<file path="src/rtl/squarer_arb_ctrl.sv">
// Round-robin arbiter feeding one shared 8-bit squarer, with a result holding register and a ready/valid handshake.
// Optional result self-check is enabled by defining SQ_SELF_CHECK_EN.

module squarer_8bit (
    input  logic [7:0]  i_a,
    output logic [15:0] o_y,
    output logic        o_garbageA,
    output logic        o_garbageB
);
    assign o_y        = 16'(i_a) * 16'(i_a);
    assign o_garbageA = ^i_a;
    assign o_garbageB = &i_a;
endmodule

module squarer_arb_ctrl #(
    parameter int NREQ        = 4,
    parameter int CALC_CYCLES = 2
) (
    input  logic              clk,
    input  logic              rst,
    input  logic [NREQ-1:0]   req,
    input  logic [8*NREQ-1:0] op_in,
    output logic [NREQ-1:0]   gnt,
    output logic [15:0]       res_y,
    output logic [1:0]        res_id,
    output logic              res_valid,
    input  logic              res_ready,
    output logic              busy,
    output logic              err
);
    typedef enum logic [1:0] {IDLE, CALC, HOLD} state_t;

    state_t            r_state;
    logic [2:0]        r_cnt;
    logic [7:0]        r_opReg;
    logic [1:0]        r_lastId;
    logic [1:0]        r_winId;
    logic [NREQ-1:0]   r_gnt;
    logic [15:0]       r_resY;
    logic [1:0]        r_resId;
    logic              r_resValid;

    logic              w_anyReq;
    logic [1:0]        w_winner;
    logic [1:0]        w_idx;
    logic [7:0]        w_winOp;
    logic [15:0]       w_sqY;

    squarer_8bit u_squarer (
        .i_a        (r_opReg),
        .o_y        (w_sqY),
        .o_garbageA (),
        .o_garbageB ()
    );

    // Walk from the farthest offset back to the nearest so the requester right after last_id wins.
    always_comb begin
        w_anyReq = 1'b0;
        w_winner = r_lastId;
        w_idx    = r_lastId;
        for (int k = NREQ; k >= 1; k--) begin
            w_idx = r_lastId + 2'(k);
            if (req[w_idx]) begin
                w_anyReq = 1'b1;
                w_winner = w_idx;
            end
        end
    end

    assign w_winOp = op_in[{w_winner, 3'b000} +: 8];

    always_ff @(posedge clk or posedge rst) begin
        if (rst) begin
            r_state    <= IDLE;
            r_cnt      <= '0;
            r_opReg    <= '0;
            r_lastId   <= 2'd3;
            r_winId    <= '0;
            r_gnt      <= '0;
            r_resY     <= '0;
            r_resId    <= '0;
            r_resValid <= 1'b0;
        end else begin
            r_gnt <= '0;
            case (r_state)
                IDLE: begin
                    if (w_anyReq) begin
                        r_gnt[w_winner] <= 1'b1;
                        r_opReg         <= w_winOp;
                        r_winId         <= w_winner;
                        r_cnt           <= 3'(CALC_CYCLES);
                        r_state         <= CALC;
                    end
                end
                CALC: begin
                    r_cnt <= r_cnt - 3'd1;
                    if (r_cnt == 3'd1) begin
                        r_resY     <= w_sqY;
                        r_resId    <= r_winId;
                        r_resValid <= 1'b1;
                        r_state    <= HOLD;
                    end
                end
                HOLD: begin
                    // No grant on the handshake cycle; arbitration resumes from IDLE next cycle.
                    if (res_ready) begin
                        r_resValid <= 1'b0;
                        r_lastId   <= r_resId;
                        r_state    <= IDLE;
                    end
                end
                default: r_state <= IDLE;
            endcase
        end
    end

`ifdef SQ_SELF_CHECK_EN
    logic [15:0] w_refY;
    logic        r_err;

    assign w_refY = {8'd0, r_opReg} * {8'd0, r_opReg};

    always_ff @(posedge clk or posedge rst) begin
        if (rst) begin
            r_err <= 1'b0;
        end else if (r_state == CALC && r_cnt == 3'd1 && w_sqY != w_refY) begin
            r_err <= 1'b1;
        end
    end

    assign err = r_err;
`else
    assign err = 1'b0;
`endif

    assign gnt       = r_gnt;
    assign res_y     = r_resY;
    assign res_id    = r_resId;
    assign res_valid = r_resValid;
    assign busy      = (r_state != IDLE);

endmodule

</file>
<file path="config.mk">
export PLATFORM = asap7
export DESIGN_NAME = squarer_arb_ctrl
export DESIGN_NICKNAME = d
export VERILOG_FILES = /design/src/rtl/squarer_arb_ctrl.sv
export SDC_FILE = /design/constraint.sdc
export NUM_CORES = 1
export LEC_CHECK = 0
export BUFFER_PORTS_ARGS = -buffer_cell BUFx2_ASAP7_75t_R
export CAP_MARGIN = 0
export CORE_MARGIN = 2
export CORE_UTILIZATION = 45
export CORNER = TC
export DETAILED_ROUTE_END_ITERATION = 8
export PLACE_DENSITY = 0.65
export SLEW_MARGIN = 30
export SYNTH_ARGS = -nofsm -noshare
export SYNTH_HDL_FRONTEND = slang
export SYNTH_SLANG_ARGS = --single-unit
</file>
<file path="constraint.sdc">
# times in ps, capacitances in fF
create_clock -name clk -period 815 [get_ports clk]
set_clock_uncertainty 10 [all_clocks]
set_input_delay 40.75 -clock clk [delete_from_list [all_inputs] [get_ports clk]]
set_output_delay 40.75 -clock clk [all_outputs]
set_load 2 [all_outputs]
</file>
==> metrics.md, run 1 <==
| Metric | Value |
|---|---|
| Die span in x | 15.00 um |
| Total die area | 225.1 sq um |
| XOR/XNOR Fraction of Synth Area | 9.716% |
| Largest delay contributor family on the critical path | XOR/XNOR gates |
| Area taken by flip-flops and latches | 14.78 sq um |
| GPL Wtd Cong | 0.5951 |
| Vias | 4063 |
| Register area share after synthesis | 27.14% |
| Max IR drop VDD | 5.583 mV |
| WHS Path Cells | 4 |
| Critical Path Max Stage Delay | 92 ps |
| Main combinational cell family by area after synthesis | compound AO/OA/AOI/OAI gates |
| Worst slew margin | 60.40% |
| Power per standard cell area | 10360 nW/um^2 |
| Simple-gate share of the synthesized area | 23.07% |
| Diodes inserted | 0 |
| DRT Pass-1 Iters | 4 |
| Cell variety after synth | 41 |
| Share of layout cells above drive strength 1 | 40.53% |
| Die Height | 15.00 um |
| CP max FO | 5 |
| RSZ-0062 raised after global routing | false |
| Fin crit period | 703.1 ps |
| Most frequent cells in the layout | BUFx2 (62), INVx1 (51), AO21x1 (42), DFFASRHQNx1 (39), TIEHIx1 (39) |
| Number of DRC violations after detailed-routing iteration 0 | 78 |
| Worst skew pair latency | 58 ps |
| Crit path depth | 18 |
| Post-synth top flop | DFFASRHQNx1 |
| Crit Path Category | reg2reg |
| Slowest cell on crit path | FAx1 |
| CTS tree | built |
| Hold Crit Class | in2reg |
| Mapped Cells | 435 |
| Nets | 578 |
| Total CTS buffers | 5 |
| Clk sink count | 39 |
| IO Pins | 64 |
| Reg2reg start | r_opReg[3] |
| CTS Root Cell | BUFx4 |
| Synth async-reset ratio | 100.0% |
| Total gr overflow | 0 |
| Initial core utilization | 46.24% |
| Fillers | 627 |
| Fin. max-slew vios | 0 |
| DRT Wirelength | 1115 um |
| Crit path launch type | register |
| Synth Area per Inst | 0.1252 sq um |
| RR Endpoint | res_y[13] |
| GRT Overall Usage | 5.997% |
| Yosys reg bits | 39 |
| Worst R2R Setup Slack | 112 ps |
| Antenna viol nets, final | 0 |
| Maxcap violations | 0 |
| Setup crit end kind | register |
| Post-CTS sizing | 0 |
| Critical path buffer and inverter count | 2 |
| DR WL/cell | 1.834 um |
| Vias in the first global route | 3671 |
| Multi-input logic area | 34.95 sq um |
| Most common cell after layout, fill and taps aside | BUFx2 |
| Final worst-path cycle share | 86.28% |
| # rows | 40 |
| Remaining routing DRC violations | 0 |
| Final HPWL from detailed placement | 897 um |
| Final hold vios | 0 |
| Total Power | 0.6486 mW |
| Worst r2r path cells | 18 |
| Area Overhead vs Synth | 14.94% |
| Mapped Area | 54.47 sq um |
| Core Region | 117.8 sq um |
| Most used cell, CP | FAx1 |
| Postcts setup bufs | 0 |
| Ys Warns | 1 |
| Critical Path RT | 848 ps |
| I/O Buffers | 61 |
| Hold Buf Count CTS | 1 |
| First-pass GRT wire length | 1831 um |
| Complex-gate fraction of the synthesized area | 23.26% |
| CTS Buffer Depth | 2 |
| Worst Tran Pin Value | 126.7 ps |
| Sum Neg Setup Slack | 0 ps |
| Clk slew on worst S/H paths | 28 ps |
| Status | finished, final reports clean |
| Hold Path End | r_state[1] |
| Fmax | 1.422 GHz |
| LEAKAGE | 46.13 nW |
| Vias per std cell | 6.683 |
| Critical Path AT | 736 ps |
| Synthesized-area fraction occupied by adder cells | 8.110% |
| Hold path startpoint | res_ready |
| Setup Viol. Count Final | 0 |
| H-tree Lvls | 2 |
| Largest net degree at the start of global routing | 40 |
| Worst-path cell chain | NOR2x1, XOR2x2, XNOR2x2, FAx1, INVx1, FAx1, INVx1, FAx1, XOR2x2, NAND2x1, OR3x1, AO32x1, NAND3x1, NAND2x2, FAx1, XOR2x2, XNOR2x2, AOI21x1 |
==> registers in the layout, indices dropped and copies added (netlist names) <==
register   cells
res_y         15
r_opReg        8
gnt            4
r_cnt          3
r_lastId       2
r_state        2
r_winId        2
res_id         2
res_valid      1
==> final cells by class <==
cell class                 count  share of cell area (%)
clock inverter                 3                  0.4658
multi-input combinational    313                   55.82
clock buffer                   5                  0.8151
tap                           80                   3.726
sequential                    39                   23.61
timing repair buffer          75                   9.036
inverter                      52                   3.656
tie                           41                   2.864
==> worst min-delay path: stages <==
cell,delay (ps)
BUFx2,13
BUFx2,17
OR3x1,15
NAND2x1,7
==> through the flow <==
stage	utilization (%)	area, sq um	std cells	setup WS [ps]	hold slack (ps)
5_1_grt	53.14	62.61	608	81.26	5.304
3_3_place_gp	52.40	61.73	599	116.3	46.91
3_5_place_dp	52.40	61.73	599	106.1	47.34
6_report	53.14	62.61	608	111.9	6.076
4_1_cts	53.14	62.61	608	109.4	5.869
2_1_floorplan	-	56.18	474	88.67	39.99
==> cells in the mapped netlist (6+ instances only) <==
| master | number | area (sq um) |
|---|---|---|
| XOR2x2 | 12 | 1.925 |
| XNOR2x2 | 21 | 3.368 |
| BUFx2 | 24 | 1.750 |
| AND2x2 | 27 | 2.362 |
| OR2x2 | 10 | 0.8748 |
| DFFASRHQNx1 | 39 | 14.78 |
| OR4x1 | 9 | 0.9185 |
| AOI21x1 | 8 | 0.9331 |
| MAJx2 | 15 | 1.968 |
| NOR2x1 | 30 | 2.624 |
| FAx1 | 12 | 2.449 |
| INVx1 | 51 | 2.231 |
| AO22x1 | 6 | 0.7873 |
| AO21x1 | 42 | 3.674 |
| OR3x1 | 16 | 1.400 |
| OA211x2 | 6 | 0.6998 |
| NAND2x1 | 21 | 1.837 |
| AND3x1 | 15 | 1.312 |
| OA21x2 | 30 | 3.062 |
==> cells by family (layout without fill, tap and decap cells) <==
| kind of cell | count (synthesis) | after routing |
|---|---|---|
| and+or+nand+nor | 137 | 137 |
| AOI/OAI and AO/OA | 116 | 116 |
| buffers and inverters | 81 | 135 |
| DFF | 39 | 39 |
| xor gates and xnor gates | 33 | 33 |
| adders and majority gates | 27 | 27 |
| other | 2 | 41 |
==> power breakdown <==
part | internal (mW) | switching, mW
clock network | 0.0133 | 0.0222
logic | 0.243 | 0.255
registers | 0.0924 | 0.0222
==> worst max path at each step <==
stage                          start         to  slack (ps)
after floorplan           r_opReg[6]  res_y[13]          89
final                     r_opReg[3]  res_y[13]         112
after detailed placement  r_opReg[3]  res_y[13]         106
after global placement    r_opReg[3]  res_y[13]         116
after CTS                 r_opReg[3]  res_y[13]         109
after global routing      r_opReg[3]  res_y[13]          81
==> per-layer routing <==
metal  track usage (%)  wire length [um]  part of all wire, %  vias up
M3               11.42               521                   47      213
M5               1.128                23                  2.1        0
M1                   -                 -                    -     1575
M6                   0                 0                    0        0
M2               14.05               451                   40     2242
M4               2.671               118                   11       33
M7                   0                 0                    0        -
No activity file was read; power rests on OpenSTA's default activity.
==> run 2, diff against run 1 <==
--- a/config.mk
+++ b/config.mk
@@ -11,7 +11,7 @@
 export CORE_UTILIZATION = 45
 export CORNER = TC
 export DETAILED_ROUTE_END_ITERATION = 8
-export PLACE_DENSITY = 0.65
+export PLACE_DENSITY = 0.68
 export SLEW_MARGIN = 30
 export SYNTH_ARGS = -nofsm -noshare
 export SYNTH_HDL_FRONTEND = slang
==> metrics.md, run 2 (same netlist as run 1, synthesis figures left out) <==
| Metric | Value |
|---|---|
| Status | finished, final reports clean (unchanged) |
| Core Region | 117.8 sq um (unchanged) |
| Power per standard cell area | 10370 nW/um^2 (was 10360 nW/um^2) |
| M2 Use GR | 13.46% (was 14.05%) |
| Vias in the first global route | 3718 (was 3671) |
| Diodes inserted | 0 (unchanged) |
| Antenna viol nets, final | 0 (unchanged) |
| Die Height | 15.00 um (unchanged) |
| Routing usage on M4 | 2.292% (was 2.671%) |
| IO Pins | 64 (unchanged) |
| Total die area | 225.1 sq um (unchanged) |
| Most common cell after layout, fill and taps aside | BUFx2 (unchanged) |
| Most used cell, CP | FAx1 (unchanged) |
| Worst-path cell chain | NOR2x1, XOR2x2, XNOR2x2, FAx1, INVx1, FAx1, INVx1, FAx1, XOR2x2, NAND2x1, OR3x1, AO32x1, NAND3x1, NAND2x2, FAx1, XOR2x2, XNOR2x2, AOI21x1 (unchanged) |
| Hold Buf Count CTS | 1 (unchanged) |
| First-pass GRT wire length | 1817 um (was 1831 um) |
| Final hold vios | 0 (unchanged) |
| Final worst-path cycle share | 86.47% (was 86.28%) |
| Crit path launch type | register (unchanged) |
| # rows | 40 (unchanged) |
| CTS tree | built (unchanged) |
| Nets | 579 (was 578) |
| Slowest cell on crit path | FAx1 (unchanged) |
| Worst slew margin | 60.90% (was 60.40%) |
| Worst Tran Pin Value | 125.1 ps (was 126.7 ps) |
| Critical Path Max Stage Delay | 92 ps (about the same) |
| M3 wire len | 541 um (was 521 um) |
| Postcts setup bufs | 0 (unchanged) |
| Vias | 4102 (was 4063) |
| GPL Wtd Cong | 0.5904 (was 0.5951) |
| CTS Root Cell | BUFx4 (unchanged) |
| Setup crit end kind | register (unchanged) |
| Wire length on M2 | 438 um (was 451 um) |
| DRT Pass-1 Iters | 4 (unchanged) |
| Worst skew pair latency | 57 ps (was 58 ps) |
| Maxcap violations | 0 (unchanged) |
| Fin. max-slew vios | 0 (unchanged) |
| Total gr overflow | 0 (unchanged) |
| RSZ-0062 raised after global routing | false (unchanged) |
| Sum Neg Setup Slack | 0 ps (unchanged) |
| Share of layout cells above drive strength 1 | 40.53% (unchanged) |
| Hold Crit Class | in2reg (unchanged) |
| Clk slew on worst S/H paths | 25 ps (was 28 ps) |
| Die span in x | 15.00 um (unchanged) |
| LEAKAGE | 46.32 nW (was 46.13 nW) |
| Max IR drop VDD | 5.343 mV (was 5.583 mV) |
| Fillers | 669 (was 627) |
| Critical path buffer and inverter count | 2 (unchanged) |
| Number of DRC violations after detailed-routing iteration 0 | 89 (was 78) |
| Most Used Layer, Global Route | M2 (unchanged) |
| Initial core utilization | 46.24% (unchanged) |
| GRT Overall Usage | 5.967% (was 5.997%) |
| Largest net degree at the start of global routing | 40 (unchanged) |
| Most frequent cells in the layout | BUFx2 (62), INVx1 (51), AO21x1 (42), DFFASRHQNx1 (39), TIEHIx1 (39) (unchanged) |
| Critical Path AT | 733 ps (was 736 ps) |
| Largest delay contributor family on the critical path | XOR/XNOR gates (unchanged) |
| Final worst slack | 110.3 ps (was 111.9 ps) |
| I/O Buffers | 61 (unchanged) |
| CTS Buffer Depth | 2 (unchanged) |
| CP max FO | 5 (unchanged) |
| M3 Usage GRT | 11.74% (was 11.42%) |
| Post-CTS sizing | 0 (unchanged) |
| Remaining routing DRC violations | 0 (unchanged) |
| Fmax | 1.419 GHz (was 1.422 GHz) |
| Vias per std cell | 6.747 (was 6.683) |
| DRT Wirelength | 1130 um (was 1115 um) |
| Crit Path Category | reg2reg (unchanged) |
| Routed wl M4 | 117 um (was 118 um) |
| Post-Place Setup Slack | 108.1 ps (was 106.1 ps) |
| Number of flip-flops under the largest register name | 15 (unchanged) |
| Area Overhead vs Synth | 15.12% (was 14.94%) |
| Setup Viol. Count Final | 0 (unchanged) |
| Clk sink count | 39 (unchanged) |
| Total CTS buffers | 5 (unchanged) |
| DR WL/cell | 1.859 um (was 1.834 um) |
| Fin crit period | 704.7 ps (was 703.1 ps) |
| Final HPWL from detailed placement | 903.8 um (was 897 um) |
| H-tree Lvls | 2 (unchanged) |
| Critical Path RT | 844 ps (was 848 ps) |
[run 2: cell count changes in the layout (fill, tap and decap cells not counted), sizes merged]
cell and delta:
BUF +2, INV -2
[run 2: worst paths after layout]
check / slack (ps) / end / cells after the start / from
setup / recovery: 110 / res_y[13] / 18 / r_opReg[3]
hold / removal: 10 / r_state[1] / 4 / res_ready
setup reg to reg: 110 / res_y[13] / 18 / r_opReg[3]
hold reg to reg: 47 / res_y[5] / 1 / res_y[5]
max in group asynchronous: 723 / r_lastId[1] / 3 / rst
min in group asynchronous: 11 / r_state[0] / 3 / rst
[run 2: routing by layer]
layer	share of wire [%]	vias up
M1	-	1576
M5	2.8	0
M6	0	0
M3	48	232
M7	0	-
M4	10	30
M2	39	2264
[run 2: worst min-delay path, stage by stage]
cell and delay, ps:
BUFx2 13, BUFx2 17, OR3x1 15, NAND2x1 7
[run 2: layout make-up]
cell class	instances	area, sq um	share of cell area (%)
clock buffer	6	0.7144	1.139
tie	41	1.793	2.860
tap	80	2.333	3.720
multi-input combinational	313	34.95	55.73
timing repair buffer	76	5.745	9.161
inverter	52	2.289	3.650
clock inverter	1	0.1021	0.1628
sequential	39	14.78	23.58
[run 2: through the flow]
step / area (sq um) / power (mW) / utilization (%) / hold WS (ps) / instances
final: 62.71 / 0.6501 / 53.23 / 10.42 / 608
after global routing: 62.71 / 0.6798 / 53.23 / 10.39 / 608
after CTS: 62.71 / 0.6532 / 53.23 / 8.465 / 608
after detailed placement: 61.82 / 0.6165 / 52.48 / 48.35 / 600
after global placement: 61.82 / 0.6117 / 52.48 / 47.13 / 600
after floorplan: 56.18 / 0.5584 / - / 39.99 / 474
[run 2: report_power, final]
part	internal [mW]	total (mW)	switching (mW)	leakage, nW
sequential	0.0925	0.114	0.0210	6.78
combinational	0.244	0.500	0.256	38.5
clock	0.0171	0.0366	0.0196	1.03
total	0.353	0.650	0.297	46.3
